**src/rtl/sub_n_bit_signed_serial.sv**
```systemverilog
// sub_n_bit_signed_serial: bit-serial signed subtractor, result = a - b.
// Uses one full-adder slice and a carry flop to compute a + ~b + 1, one bit per clock.
// The n+1-bit result cannot overflow.
// Optional macro SUB_SERIAL_OVF_FLAG_EN adds the output ovf_n. It is set when the
// difference does not fit in n bits.
// Timing: enable is sampled at edge k. The bit slice runs on edges k+1..k+n.
// The edge that leaves DONE (k+n+1) commits result and raises valid.
module sub_n_bit_signed_serial #(
   parameter int n = 4
) (
   input  logic         clk,
   input  logic         rst_n,
   input  logic         enable,
   input  logic [n-1:0] a,
   input  logic [n-1:0] b,
   output logic         busy,
   output logic         valid,
   output logic [n:0]   result
`ifdef SUB_SERIAL_OVF_FLAG_EN
   ,
   output logic         ovf_n
`endif
);

   localparam int cnt_w = $clog2(n);

   typedef enum logic [1:0] {
      IDLE = 2'd0,
      RUN  = 2'd1,
      DONE = 2'd2
   } state_t;

   state_t             state_r;
   state_t             state_nxt_s;
   logic [n-1:0]       a_sr_r;
   logic [n-1:0]       nb_sr_r;
   logic [n-1:0]       acc_r;
   logic               carry_r;
   logic [cnt_w-1:0]   cnt_r;
   logic               a_sign_r;
   logic               nb_sign_r;
   logic               busy_r;
   logic               valid_r;
   logic [n:0]         result_r;
   logic               sum_s;
   logic               carry_nxt_s;
   logic               msb_s;
`ifdef SUB_SERIAL_OVF_FLAG_EN
   logic               ovf_r;
`endif

   // Carry out of a full-adder slice.
   function automatic logic maj3(input logic x, input logic y, input logic z);
      return (x & y) | (x & z) | (y & z);
   endfunction

   assign sum_s       = a_sr_r[0] ^ nb_sr_r[0] ^ carry_r;
   assign carry_nxt_s = maj3(a_sr_r[0], nb_sr_r[0], carry_r);
   // The sign-extended top bit of the n+1-bit sum.
   assign msb_s       = a_sign_r ^ nb_sign_r ^ carry_r;

   assign busy   = busy_r;
   assign valid  = valid_r;
   assign result = result_r;
`ifdef SUB_SERIAL_OVF_FLAG_EN
   assign ovf_n  = ovf_r;
`endif

   // State register.
   always_ff @(posedge clk or negedge rst_n) begin
      if (!rst_n) begin
         state_r <= IDLE;
      end else begin
         state_r <= state_nxt_s;
      end
   end

   // Next-state logic: IDLE -> RUN on enable, RUN for n bits, DONE lasts one cycle.
   always_comb begin
      state_nxt_s = state_r;
      case (state_r)
         IDLE: begin
            if (enable) begin
               state_nxt_s = RUN;
            end else begin
               state_nxt_s = IDLE;
            end
         end
         RUN: begin
            if (cnt_r == cnt_w'(n - 1)) begin
               state_nxt_s = DONE;
            end else begin
               state_nxt_s = RUN;
            end
         end
         DONE:    state_nxt_s = IDLE;
         default: state_nxt_s = IDLE;
      endcase
   end

   // Datapath: capture operands, run the serial slice, commit the result on leaving DONE.
   always_ff @(posedge clk or negedge rst_n) begin
      if (!rst_n) begin
         a_sr_r    <= '0;
         nb_sr_r   <= '0;
         acc_r     <= '0;
         carry_r   <= 1'b0;
         cnt_r     <= '0;
         a_sign_r  <= 1'b0;
         nb_sign_r <= 1'b0;
         busy_r    <= 1'b0;
         valid_r   <= 1'b0;
         result_r  <= '0;
`ifdef SUB_SERIAL_OVF_FLAG_EN
         ovf_r     <= 1'b0;
`endif
      end else begin
         valid_r <= 1'b0;
         case (state_r)
            IDLE: begin
               if (enable) begin
                  a_sr_r    <= a;
                  nb_sr_r   <= ~b;
                  acc_r     <= '0;
                  carry_r   <= 1'b1;
                  cnt_r     <= '0;
                  a_sign_r  <= a[n-1];
                  nb_sign_r <= ~b[n-1];
                  busy_r    <= 1'b1;
               end else begin
                  busy_r    <= 1'b0;
               end
            end
            RUN: begin
               acc_r   <= {sum_s, acc_r[n-1:1]};
               carry_r <= carry_nxt_s;
               a_sr_r  <= {1'b0, a_sr_r[n-1:1]};
               nb_sr_r <= {1'b0, nb_sr_r[n-1:1]};
               cnt_r   <= cnt_r + cnt_w'(1);
            end
            DONE: begin
               result_r <= {msb_s, acc_r};
               valid_r  <= 1'b1;
               busy_r   <= 1'b0;
`ifdef SUB_SERIAL_OVF_FLAG_EN
               ovf_r    <= msb_s ^ acc_r[n-1];
`endif
            end
            default: begin
               busy_r <= 1'b0;
            end
         endcase
      end
   end

endmodule

```
**config.mk**
```make
export PLATFORM = ihp-sg13g2
export DESIGN_NAME = sub_n_bit_signed_serial
export DESIGN_NICKNAME = d
export VERILOG_FILES = /design/src/rtl/sub_n_bit_signed_serial.sv
export SDC_FILE = /design/constraint.sdc
export NUM_CORES = 1
export LEC_CHECK = 0
export ABC_AREA = 1
export BUFFER_PORTS_ARGS = -buffer_cell sg13g2_buf_2
export CORE_MARGIN = 20
export CORE_UTILIZATION = 45
export DETAILED_ROUTE_END_ITERATION = 7
export GPL_TIMING_DRIVEN = 0
export PLACE_DENSITY = 0.82
export SLEW_MARGIN = 20
export SYNTH_ARGS = -nofsm -noshare
export SYNTH_HDL_FRONTEND = slang
export SYNTH_SLANG_ARGS = --single-unit
```
**constraint.sdc**
```tcl
create_clock -name clk -period 0.8 [get_ports clk]
set_input_delay 0.16 -clock clk [delete_from_list [all_inputs] [get_ports clk]]
set_output_delay 0.16 -clock clk [all_outputs]
set_load 0.01 [all_outputs]
```
* Word-level counts from Yosys, hierarchy flattened *
Index checks and enable logic that the tools add are counted.

word-level totals
  output and inout bits = 7
  logic and storage cells = 47
  register bits after elaboration = 26
  input port bits = 11

cells by class
  reductions and logical operators = 4
  bitwise logic cells = 11
  equality and inequality tests = 4
  multiplexer cells = 16
  $add $sub $neg = 1

operators by type and width
  kind                   count
  $pmux W4 S2            3
  $mux W4                3
  $pmux W2 S2            2
  $eq A2 B2 Y1 const B   2
  $mux W1                4
  $mux W2                2
  $not A4 Y4             1
  $pmux W1 S2            2
  $reduce_and A2 Y1      2
  $xor A1 B1 Y1          4
  $and A1 B1 Y1          3
  $add A2 B1 Y2 const B  1
  $eq A2 B1 Y1 const B   1
  $logic_not A2 Y1       1
  $ne A2 B2 Y1 const B   1
  $or A1 B1 Y1           2
  $reduce_bool A2 Y1     1
  $not A1 Y1             1

* Logic depth before layout (Yosys ltp) *
Gate-level depths: netlist of the first run.

  word-level depth = 4
  gate-level depth with buffers = 7
  depth with buffers taken out = 6

* Worst setup path before layout of the first run *
OpenSTA, ideal clock, no wires.

  path type = register to register
  start = reg state_r[0]
  end = reg carry_r
  slack = 0.089 ns
  cell stages (with the launch flop) = 7
  data arrival time = 0.582 ns
  buffers on the path = 1
  period minus slack after synthesis = 0.711 ns
  cells stage by stage = dfrbpq_1 -> inv_1 -> nor2_2 -> buf_8 -> nand2_1 -> a21oi_1 -> a21oi_1

between the ends
  word-level cells in the longest chain between the ends = 3

ends and longest elaborated chain
  what                                                          RTL line  RTL
  start: declaration                                            33        state_t state_r;
  start signal: assignment                                      74        state_r <= state_nxt_s;
  $eq A2 B1 Y1 or $logic_not A2 Y1 (tied branches)              119       case (state_r)
  $reduce_bool A2 Y1 (no line) or $ne A2 B2 Y1 (tied branches)  -
  $reduce_and A2 Y1 (no line)                                   -
  end signal: assignment                                        136       carry_r <= carry_nxt_s;
  end: declaration                                              38        logic carry_r;

Several ways; a longest one is shown, not always the timed one.
A chain may end at the register's enable or synchronous reset.

* Worst setup path after layout of the first run *
  start = reg state_r[0]
  end = reg a_sr_r[2]

between the ends
  word-level cells in the longest chain between the ends = 3

ends and longest elaborated chain
  what                                                          RTL line  RTL
  $eq A2 B1 Y1 or $logic_not A2 Y1 (tied branches)              119
  $reduce_bool A2 Y1 (no line) or $ne A2 B2 Y1 (tied branches)  -
  $reduce_and A2 Y1 (no line)                                   -
  end signal: assignment                                        137       a_sr_r <= {1'b0, a_sr_r[n-1:1]};
  end: declaration                                              35        logic [n-1:0] a_sr_r;

Several ways; a longest one is shown, not always the timed one.

==> results of run 1 <==
-- cell families (layout without fill, tap and decap cells) --
family	count (synthesis)	after routing	share of synthesized area (%)
compound gates	26	26	11.4
buf+inv	19	69	6.92
flops	26	26	60.7
mux	1	1	0.865
simple gates	52	52	20.1
-- worst max-delay path, stage by stage, from the launching register on --
cell      delay (ns)
dfrbpq_2        0.23
buf_2           0.09
nand2_2         0.07
buf_8           0.09
buf_16          0.08
o21ai_1         0.08
nand2_1         0.06
nand2_1         0.03
-- cells in the final DEF (no fill, tap or decap) --
master    instances
inv_4             1
inv_1            17
nand2b_1          2
a21o_1            1
a21oi_1           6
a21oi_2           2
nor3_1            1
buf_4             1
o21ai_1          17
nand2_1          26
buf_1            14
nor2b_1           1
buf_2            29
nor2b_2           1
nor2_1            5
dfrbpq_1         24
buf_16            2
nor2_2            3
dfrbpq_2          2
nand2_2           6
mux2_1            1
nand3_1           7
buf_8             5
-- final timing paths --
path | startpoint | endpoint | slack (ns) | cells after the start
min reg2reg | acc_r[1] | acc_r[0] | 0.30 | 2
max reg2reg | state_r[0] | a_sr_r[2] | -0.03 | 7
max | state_r[0] | a_sr_r[2] | -0.03 | 7
min in group asynchronous | rst_n | state_r[0] | 0.39 | 3
min | a[1] | a_sr_r[1] | 0.12 | 3
max in group asynchronous | rst_n | cnt_r[0] | 0.30 | 3
-- layer usage --
layer	wire length (um)	vias up
Metal5	0	-
Metal2	2290	451
Metal1	-	516
Metal4	233	0
Metal3	1400	49
-- power breakdown --
part / internal (mW) / switching [mW]
logic: 1.04 / 0.958
registers: 2.56 / 0.201
clock network: 0.133 / 0.259
total: 3.73 / 1.42
-- stage by stage --
step,util (%),instance area [um^2],setup TNS (ns)
global route,61.5,2670,-0.896
global placement,51.8,2250,-0.0970
finish,61.5,2670,-0.161
CTS,59.0,2570,-0.0223
detailed placement,53.3,2320,-1.99
floorplan,-,2100,0
-- layout make-up --
type	count	share of cell area (%)
clock inverter	2	0.407
timing repair buffer	43	17.7
clock buffer	5	1.70
sequential	26	47.8
buffer	3	2.65
multi-input combinational	79	26.3
inverter	16	3.46
-- sequential cells by signal, summed over array words and instances, names as in the netlist --
name	count
carry_r	1
nb_sign_r	1
nb_sr_r	4
busy	1
a_sign_r	1
a_sr_r	4
cnt_r	2
state_r	2
result	5
acc_r	4
valid	1
-- repair_timing --
item	4_1_cts	5_1_grt
pin swaps	5	7
hold endpoints to repair	0	0
setup endpoints to repair	20	19
gates resized for setup	17	12
setup buffers	13	5
==> summary.log, run 1 <==
INFO  run_status     outcome=complete, but fails checks
INFO  run_status     violations=negative setup slack
INFO  place          buffer_ports.inserted=17
INFO  grt            metal3_usage_grt=6.36%
INFO  place          dpl_worst_slack=-0.205ns
INFO  sta            drv_fanout=0
INFO  layout         sequential_cell_area_in_the_final_layout=1280um^2
INFO  clocking       cts_tree=done
INFO  pwr            ir_worst_vdd=16.7mV
INFO  place          dp_hpwl=2640um
INFO  routing        drt_pre_antenna_iters=4
INFO  clocking       cts_hold_buffers=0
INFO  routing        via_count=1016
INFO  setup_path     start_kind=flip-flop
INFO  routing        routed_wl=3920um
INFO  die            tap-cell-count=0
INFO  min_path       worstHoldPathType=in2reg
INFO  place          placed_cells=150
INFO  sta            slew-limit-headroom=90.6%
INFO  sta            fin_worst_skew=0.00567ns
INFO  die            die_area=11700um^2
INFO  pwr            leakage=121nW
INFO  layout         filler_cell_count=241
INFO  clocking       tritoncts_num_sinks=26
INFO  setup_path     worstSetupPathType=reg2reg
INFO  yosys          synth_top_cell_area_share=60.7%
INFO  layout         count_of_antenna_diodes_in_the_layout=0
INFO  pwr            cellPowerDensity=1930nW/um^2
INFO  setup_path     worstPathRequired=0.91ns
INFO  grt            grt_antenna_before_repair=0
INFO  layout         multi_input_gate_area=704um^2
INFO  yosys          synth.distinct_cells=17
INFO  yosys          syn_nets=135
INFO  yosys          yosys_most_used_dff=dfrbpq_1
INFO  layout         area_growth=27.4%
INFO  routing        detailedRoute.firstIterationViolations=66
INFO  grt            grt_use_total=4.93%
INFO  setup_path     timing.critical_path.fanout_max=8
INFO  sta            rsz_0062_raised_after_global_routing=yes
INFO  sta            finalHoldWorstSlack=0.116ns
INFO  sta            final.period_utilization=104%
INFO  yosys          synth_sequential_area_ratio=60.7%
INFO  layout         final-instance-count-excl-fill=174
INFO  layout         drive_gt1_share=29.9%
INFO  yosys          netlist_instances=124
INFO  grt            grt_busiest_layer=Metal2
INFO  grt            first_global_vias=1001
INFO  clocking       clk_transition_reported_paths=0.07ns
INFO  die            chipWidth=108um
INFO  yosys          syn-cell-area=2100um^2
INFO  clocking       cts_made_buffers=5
INFO  clocking       clock_tree.htree_level_count=2
INFO  clocking       max-clock-path-buffers=2
INFO  grt            globalRoutemetal2Util=14.5%
INFO  die            die_h=108um
INFO  routing        route.detailed.drc=0
INFO  sta            max_freq=1200MHz
INFO  layout         number_of_nets_in_the_layout=185
INFO  yosys          ys_ff_latch=26
INFO  sta            measured_slew_at_the_worst_slew_check_pin=0.236ns
INFO  routing        route.detailed.wl_per_inst=22.5um
INFO  yosys          post-synth-top-area-cell=dfrbpq_1
INFO  grt            grt_first_pass_wirelength=6360um
INFO  clocking       clk-insertion-delay-late=0.21ns
INFO  clocking       cts.root.buffer_cell=buf_2
INFO  die            ioPinCount=18
INFO  die            core-area=4350um^2
INFO  sta            setup_ws=-0.0325ns
INFO  die            initial_util=48.2%
INFO  grt            grt_remaining_overflow=0
INFO  sta            final_hold_viol_count=0
INFO  setup_path     setup.worst_path.end_class=flip-flop
INFO  yosys          ys_top_cells_by_area=dfrbpq_1 (61%), nand2_1 (10%), o21ai_1 (7.4%)
INFO  pwr            overall_power_consumption=5.15mW
INFO  grt            grt_start_max_net_pins=9
INFO  sta            drv_slew=0
INFO  yosys          top_count_cell_post_synth=nand2_1
INFO  routing        drt-vias-per-instance=5.84
INFO  yosys          number_of_warnings_printed_during_yosys_synthesis=1
INFO  routing        antenna_violating_nets_post_route=0
INFO  sta            finalSetupViolations=10
INFO  setup_path     timing.critical_path.arrival=0.94ns
INFO  place          globalplace.congestion=0.487
INFO  yosys          synth_commonest_cells=nand2_1 (29), dfrbpq_1 (26), o21ai_1 (17)
INFO  grt            grt_use_metal4=0%
INFO  job            max_cap_violations=0
INFO  die            rows=17
INFO  sta            min_period=0.832ns
INFO  yosys          avgSynthCellArea=16.9um^2
(Power assumes the default switching activity.)
==> inputs of run 2 (changes only) <==
- ABC_AREA: 1 -> unset
- PLACE_DENSITY: 0.82 -> 0.81
==> run 2 against run 1 <==
Net effect:
- the run still ends with negative setup slack unresolved
- sequential power hardly changed
- die area is 2.8% higher
- total power is 4.4% lower
- final area is 3.1% higher
- clock skew is 0.0026 ns higher
- via count is 7.1% lower
- highest routed layer unchanged
==> summary.log, run 2 <==
INFO  yosys          synth_sequential_area_ratio=58.1% [-2.6 points]
INFO  place          placed_cells=141 [-6.0%]
INFO  grt            first_global_vias=934 [-6.7%]
INFO  setup_path     setup.worst_path.end_class=flip-flop
INFO  layout         layout.cells.most_common_list=dfrbpq_1 (24), o21ai_1 (19), buf_2 (19)
INFO  yosys          synth.distinct_cells=26 [+9]
INFO  layout         sequential_cell_area_in_the_final_layout=1280um^2 [unchanged]
INFO  setup_path     worstSetupPathType=reg2reg
INFO  clocking       tritoncts_num_sinks=26 [unchanged]
INFO  pwr            switching_power_total=1.23mW [-13%]
INFO  pwr            seq_power_share=56.0% [+2.4 points]
INFO  die            core-area=4470um^2 [+2.8%]
INFO  grt            grt_remaining_overflow=0 [unchanged]
INFO  layout         filler_cell_count=233 [-3.3%]
INFO  run_status     outcome=complete, but fails checks
INFO  yosys          top_count_cell_post_synth=dfrbpq_1
INFO  routing        routed_wl=3840um [-2.1%]
INFO  yosys          syn_nets=124 [-8.1%]
INFO  place          detailed_place.area=2430um^2 [+4.7%]
INFO  die            ioPinCount=18 [unchanged]
INFO  place          globalplace.congestion=0.503 [+3.3%]
INFO  place          buffer_ports.inserted=17 [unchanged]
INFO  clocking       cts_tree=done
INFO  sta            rsz_0062_raised_after_global_routing=yes
INFO  sta            final.period_utilization=101% [-2.8 points]
INFO  grt            grt_start_max_net_pins=9 [unchanged]
INFO  pwr            ir_worst_vdd=20.7mV [+24%]
INFO  routing        route.detailed.wl_per_inst=24.9um [+11%]
INFO  yosys          synth_commonest_cells=dfrbpq_1 (26), o21ai_1 (19), nand2_1 (13)
INFO  grt            grt_antenna_before_repair=0 [unchanged]
INFO  pwr            sw_frac_of_total=25.1% [-2.5 points]
INFO  sta            finalSetupViolations=2 [-8]
INFO  die            chipWidth=110um [+1.4%]
INFO  pwr            power.share.clock=10.4% [+2.8 points]
INFO  sta            setup_ws=-0.00998ns [+0.0225 ns]
INFO  clocking       clk-insertion-delay-late=0.20ns [about the same]
INFO  pwr            power_report.internal_total=3.69mW [-1.1%]
INFO  sta            measured_slew_at_the_worst_slew_check_pin=0.246ns [+0.00968 ns]
INFO  clocking       clock_tree.htree_level_count=2 [unchanged]
INFO  sta            slew-limit-headroom=90.2% [-0.39 points]
INFO  routing        drt_pre_antenna_iters=4 [unchanged]
INFO  yosys          synth_top_cell_area_share=58.1% [-2.6 points]
INFO  yosys          ys_top_cells_by_area=dfrbpq_1 (58%), o21ai_1 (7.9%), a22oi_1 (4.5%)
INFO  yosys          netlist_instances=113 [-8.9%]
INFO  clocking       cts_made_buffers=5 [unchanged]
INFO  layout         count_of_antenna_diodes_in_the_layout=0 [unchanged]
INFO  clocking       clk_transition_reported_paths=0.05ns [-0.02 ns]
INFO  die            die_h=110um [+1.4%]
INFO  yosys          avgSynthCellArea=19.4um^2 [+15%]
INFO  layout         mostFrequentLayoutCell=dfrbpq_1
INFO  run_status     violations=negative setup slack
INFO  sta            fin_worst_skew=0.00828ns [+0.00260 ns]
INFO  sta            drv_fanout=0 [unchanged]
INFO  pwr            cellPowerDensity=1790nW/um^2 [-7.2%]
INFO  die            initial_util=49.0% [+0.78 points]
INFO  clocking       max-clock-path-buffers=2 [unchanged]
INFO  routing        via_count=944 [-7.1%]
INFO  sta            final_hold_viol_count=0 [unchanged]
INFO  yosys          post-synth-top-area-cell=dfrbpq_1
INFO  grt            grt_first_pass_wirelength=5990um [-5.8%]
INFO  setup_path     worstPathRequired=0.88ns [-0.03 ns]
INFO  routing        route.detailed.drc=0 [unchanged]
INFO  yosys          ys_ff_latch=26 [unchanged]
INFO  die            tap-cell-count=0 [unchanged]
INFO  pwr            combinationalPowerShare=33.5% [-5.3 points]
INFO  sta            drv_slew=0 [unchanged]
INFO  yosys          syn-cell-area=2190um^2 [+4.5%]
INFO  yosys          number_of_warnings_printed_during_yosys_synthesis=1 [unchanged]
INFO  routing        drt-vias-per-instance=6.13 [+5.0%]
INFO  layout         multi_input_gate_area=758um^2 [+7.7%]
INFO  die            rows=17 [unchanged]
INFO  setup_path     timing.critical_path.fanout_max=8 [unchanged]
INFO  pwr            overall_power_consumption=4.92mW [-4.4%]
INFO  layout         area_growth=25.7%
INFO  layout         drive_gt1_share=28.6% [-1.3 points]
INFO  layout         largest_register_ffs=5 [unchanged]
INFO  die            die_area=12100um^2 [+2.8%]
INFO  min_path       worstHoldPathType=in2reg
INFO  sta            max_freq=1230MHz [+2.8%]
INFO  pwr            leakage=129nW [+6.8%]
INFO  setup_path     timing.critical_path.arrival=0.89ns [-0.05 ns]
INFO  routing        antenna_violating_nets_post_route=0 [unchanged]
INFO  sta            min_period=0.810ns [-0.0225 ns]
INFO  layout         number_of_nets_in_the_layout=165 [-11%]
INFO  routing        detailedRoute.firstIterationViolations=70 [+6.1%]
INFO  sta            finalHoldWorstSlack=0.112ns [-0.00366 ns]
INFO  place          dp_hpwl=2700um [+2.5%]
INFO  clocking       cts.root.buffer_cell=buf_4
INFO  grt            grt_use_total=4.46% [-0.47 points]
INFO  layout         finalInstanceArea=2750um^2 [+3.1%]
INFO  yosys          yosys_most_used_dff=dfrbpq_1
INFO  layout         final-instance-count-excl-fill=154 [-11%]
INFO  setup_path     start_kind=flip-flop
INFO  job            max_cap_violations=0 [unchanged]
==> run 2: cell types whose count changed in the layout (fill, tap and decap cells not counted), moves of 7 or more <==
cell     before  now
nand2_1      26   13
a22oi_1       0    9
buf_4         1    8
buf_2        29   19
inv_1        17    8
==> run 2: worst max-delay path, stage by stage, from the launching register on <==
cell and delay, ns:
dfrbpq_2 0.20, buf_8 0.08, buf_1 0.07, nand2b_2 0.12, buf_8 0.09, mux2_1 0.12
==> run 2: power by group through the flow <==
| stage | clock network [mW] | registers, mW | logic [mW] |
|---|---|---|---|
| after floorplan | 0 | 2.75 | 0.896 |
| after global placement | 0 | 2.76 | 1.18 |
| after detailed placement | 0 | 2.79 | 1.26 |
| after CTS | 0.525 | 2.75 | 1.51 |
| after global routing | 0.571 | 2.80 | 1.77 |
| final | 0.514 | 2.76 | 1.65 |
==> run 2: logic make-up (layout without fill, tap and decap cells) <==
kind of cell	after synthesis	after routing	share of synthesized area (%)
mux	5	5	4.14
simple gates	35	35	14.2
buf+inv	13	54	7.70
xor+xnor	4	4	2.65
compound gates	30	30	13.1
flops	26	26	58.1
==> run 2: final cells by class <==
| cell class | instances | share of cell area (%) |
|---|---|---|
| plain buffers | 3 | 3.36 |
| repair buffers | 36 | 17.5 |
| multi-input cells | 74 | 27.5 |
| flip-flops and latches | 26 | 46.4 |
| inverters | 8 | 2.24 |
| clock inverters | 2 | 0.395 |
| clock buffers | 5 | 2.64 |
==> run 2: through the flow <==
stage	worst slack (ns)	util (%)	TNS, ns
floorplan	0.0584	-	0
global placement	-0.0571	52.5	-0.284
detailed placement	-0.365	54.2	-6.20
CTS	0.00388	59.7	0
global route	-0.0469	61.6	-0.502
finish	-0.00998	61.6	-0.0131
==> run 2: worst paths after layout <==
path                                  from    endpoint  slack [ns]  cells after the start
worst max-delay path            state_r[0]   result[3]       -0.01                      5
max in group asynchronous            rst_n   a_sr_r[2]        0.26                      3
min in group asynchronous            rst_n   a_sr_r[3]        0.39                      3
worst max register to register  state_r[0]   result[3]       -0.01                      5
worst min register to register   result[2]   result[2]        0.30                      2
worst min-delay path                  b[3]  nb_sr_r[3]        0.11                      2
==> run 2: per-layer routing <==
layer / GRT usage [%] / vias to the layer above / wire length, um
Metal3: 7.44 / 16 / 1780
Metal5: 0 / - / 0
Metal4: 0 / 0 / 62
Metal2: 10.8 / 435 / 1990
Metal1: - / 493 / -
==> run 2: timing repair <==
action / in CTS / in global routing
resized for setup: 27 / 6
setup buffers: 6 / 2
hold buffers: 0 / 0
pin swaps: 3 / 8
setup endpoints to repair: 26 / 19
==> inputs of run 3 (changes only) <==
- CORE_UTILIZATION: 45 -> 35
- PLACE_DENSITY: 0.81 -> 0.68
- SETUP_SLACK_MARGIN: unset -> 0.5
==> run 3 against run 2 <==
Net effect:
- the flow still finishes with violations (negative setup slack)
- hold slack improved by 0.0019 ns
- critical path depth increased by 1
- non-clock buffer count increased by 10
- cell count increased by 7.1%
- routed wire length increased by 11%
- maximum frequency decreased by 5.8%
==> summary.log, run 3 (synthesis gave the netlist of run 2 again) <==
INFO  run_status     outcome=complete, but fails checks
INFO  run_status     violations=negative setup slack
INFO  place          placed_cells=141 [unchanged]
INFO  setup_path     timing.reg2reg.worst_path_depth=6 [+1]
INFO  clocking       cts_hold_buffers=0 [unchanged]
INFO  sta            setup_ws=-0.0597ns [-0.0497 ns]
INFO  setup_path     setup.worst_path.end_class=flip-flop
INFO  setup_path     start_kind=flip-flop
INFO  sta            slew-limit-headroom=95.4% [+5.2 points]
INFO  routing        drt-vias-per-instance=5.86 [-4.4%]
INFO  routing        route.detailed.wl_per_inst=25.8um [+3.6%]
INFO  die            core-area=5950um^2 [+33%]
INFO  place          dp_hpwl=2870um [+6.2%]
INFO  grt            grt_busiest_layer=Metal2
INFO  pwr            overall_power_consumption=5.40mW [+9.6%]
INFO  die            die_area=14200um^2 [+18%]
INFO  die            ioPinCount=18 [unchanged]
INFO  layout         finalInstanceArea=3180um^2 [+15%]
INFO  setup_path     worstPathCellList=buf_16, buf_16, nand2b_1, buf_8, buf_16, mux2_1
INFO  pwr            ir_worst_vdd=8.80mV [-58%]
INFO  min_path       end_point_of_the_most_critical_hold_path=nb_sr_r[3]
INFO  layout         area_growth=45.1%
INFO  grt            first_global_vias=1016 [+8.8%]
INFO  die            rows=20 [+3]
INFO  clocking       max-clock-path-buffers=2 [unchanged]
INFO  grt            grt_antenna_before_repair=0 [unchanged]
INFO  setup_path     worstSetupPathType=reg2reg
INFO  die            die_h=119um [+8.5%]
INFO  sta            max_freq=1160MHz [-5.8%]
INFO  setup_path     cp_slowest_cell=dfrbpq_2
INFO  routing        drt_pre_antenna_iters=4 [unchanged]
INFO  clocking       clk-insertion-delay-late=0.20ns [about the same]
INFO  setup_path     crit_top_cell=buf_16
INFO  place          buffer_ports.inserted=17 [unchanged]
INFO  setup_path     reg2reg_launch_point=state_r[0]
INFO  setup_path     reg2reg_setup_slack=-0.06ns [-0.05 ns]
INFO  clocking       clk_transition_reported_paths=0.05ns [about the same]
INFO  grt            grt_remaining_overflow=0 [unchanged]
INFO  sta            rsz_0062_raised_after_global_routing=yes
INFO  place          detailed_place.area=2500um^2 [+3.1%]
INFO  clocking       cts.root.buffer_cell=buf_4
INFO  clocking       tritoncts_num_sinks=26 [unchanged]
INFO  grt            grt_use_metal4=0% [unchanged]
INFO  setup_path     cp_slowest_stage_delay=0.20ns [about the same]
INFO  setup_path     worstPathRequired=0.89ns [about the same]
INFO  setup_path     timing.critical_path.fanout_max=8 [unchanged]
INFO  layout         layout.cells.most_common_list=o21ai_1 (19), dfrbpq_1 (18), buf_8 (14)
INFO  sta            drv_fanout=0 [unchanged]
INFO  layout         filler_cell_count=326 [+40%]
INFO  sta            finalSetupViolations=16 [+14]
INFO  layout         drive_gt1_share=35.8% [+7.2 points]
INFO  routing        routed_wl=4260um [+11%]
INFO  layout         postLayoutCoreUtil=53.4% [-8.1 points]
INFO  die            chipWidth=119um [+8.5%]
INFO  layout         final-instance-count-excl-fill=165 [+7.1%]
INFO  routing        antenna_violating_nets_post_route=0 [unchanged]
INFO  pwr            cellPowerDensity=1700nW/um^2 [-5.1%]
INFO  sta            final.period_utilization=107% [+6.2 points]
INFO  grt            grt_start_max_net_pins=9 [unchanged]
INFO  routing        detailedRoute.firstIterationViolations=38 [-46%]
INFO  clocking       cts_made_buffers=5 [unchanged]
INFO  min_path       worst_hold_path.num_cells=2 [unchanged]
INFO  sta            drv_slew=0 [unchanged]
INFO  grt            grt_use_total=4.34% [-0.12 points]
INFO  setup_path     reg2reg_to=result[0]
INFO  job            max_cap_violations=0 [unchanged]
INFO  grt            grt_first_pass_wirelength=6670um [+11%]
INFO  sta            min_period=0.860ns [+0.0497 ns]
INFO  pwr            leakage=206nW [+60%]
INFO  layout         largest_register_ffs=5 [unchanged]
INFO  layout         mostFrequentLayoutCell=o21ai_1
INFO  clocking       cts_tree=done
INFO  sta            fin_worst_skew=0.00351ns [-0.00476 ns]
INFO  min_path       hold_start=b[3]
INFO  place          globalplace.congestion=0.502 [-0.16%]
INFO  die            initial_util=36.8% [-12 points]
INFO  routing        via_count=967 [+2.4%]
INFO  min_path       worstHoldPathType=in2reg
INFO  routing        route.detailed.drc=0 [unchanged]
INFO  clocking       clock_tree.htree_level_count=2 [unchanged]
INFO  die            tap-cell-count=0 [unchanged]
INFO  layout         number_of_nets_in_the_layout=175 [+6.1%]
INFO  sta            measured_slew_at_the_worst_slew_check_pin=0.116ns [-0.129 ns]
INFO  setup_path     timing.critical_path.arrival=0.95ns [+0.06 ns]
INFO  sta            final_hold_viol_count=0 [unchanged]
INFO  grt            globalRoutemetal2Util=10.7% [-0.15 points]
INFO  grt            metal3_usage_grt=7.14% [-0.31 points]
INFO  sta            total_negative_setup_slack=-0.418ns [-0.405 ns]
INFO  layout         count_of_antenna_diodes_in_the_layout=0 [unchanged]
## run 3: changes by cell type in the layout (fill, tap and decap cells not counted), sizes merged
| cell | before | now |
|---|---|---|
| buf | 44 | 55 |
## run 3: area by class of cell
cell class              instances  area, um^2  share of cell area, %
inverters                       8        67.1                   2.11
flip-flops and latches         26        1290                   40.5
repair buffers                 44         807                   25.4
plain buffers                   5         161                   5.08
clock inverters                 2        10.9                  0.342
multi-input cells              74         766                   24.1
clock buffers                   6        79.8                   2.51
## run 3: per-stage QoR
stage	hold WS, ns	worst slack, ns
global placement	0.275	0.0487
floorplan	0.242	0.101
CTS	0.111	-0.0562
global route	0.109	-0.0908
finish	0.114	-0.0597
detailed placement	0.278	-0.404
## run 3: worst max path at each step
stage	start	end	cells past startpoint
3_3_place_gp	state_r[0]	state_r[1]	3
2_1_floorplan	state_r[0]	nb_sign_r	4
4_1_cts	state_r[0]	result[3]	6
6_report	state_r[0]	result[0]	6
3_5_place_dp	state_r[0]	a_sr_r[3]	7
5_1_grt	state_r[0]	result[0]	6
## run 3: critical path: cells and delay by family (launching register included)
| family | cells | cell delay, ns |
|---|---|---|
| buffers and inverters | 4 | 0.33 |
| AND/OR/NAND/NOR | 1 | 0.10 |
| flip-flops | 1 | 0.20 |
| multiplexers | 1 | 0.12 |
## run 3: what timing repair did
| action | in CTS | in global routing |
|---|---|---|
| resized for setup | 52 | 1 |
| pin swaps | 11 | 10 |
| setup buffers | 15 | 1 |
| endpoints found under the setup margin | 59 | 33 |
| cloned | 0 | 0 |
## run 3: where the power goes
part	internal [mW]	total, mW	switching (mW)
Sequential	2.53	2.81	0.273
Clock	0.253	0.546	0.293
Combinational	1.28	2.04	0.764
## run 3: per-layer routing
metal	wire length (um)	vias up
Metal1	-	513
Metal2	2330	443
Metal3	1900	11
Metal5	0	-
Metal4	30	0
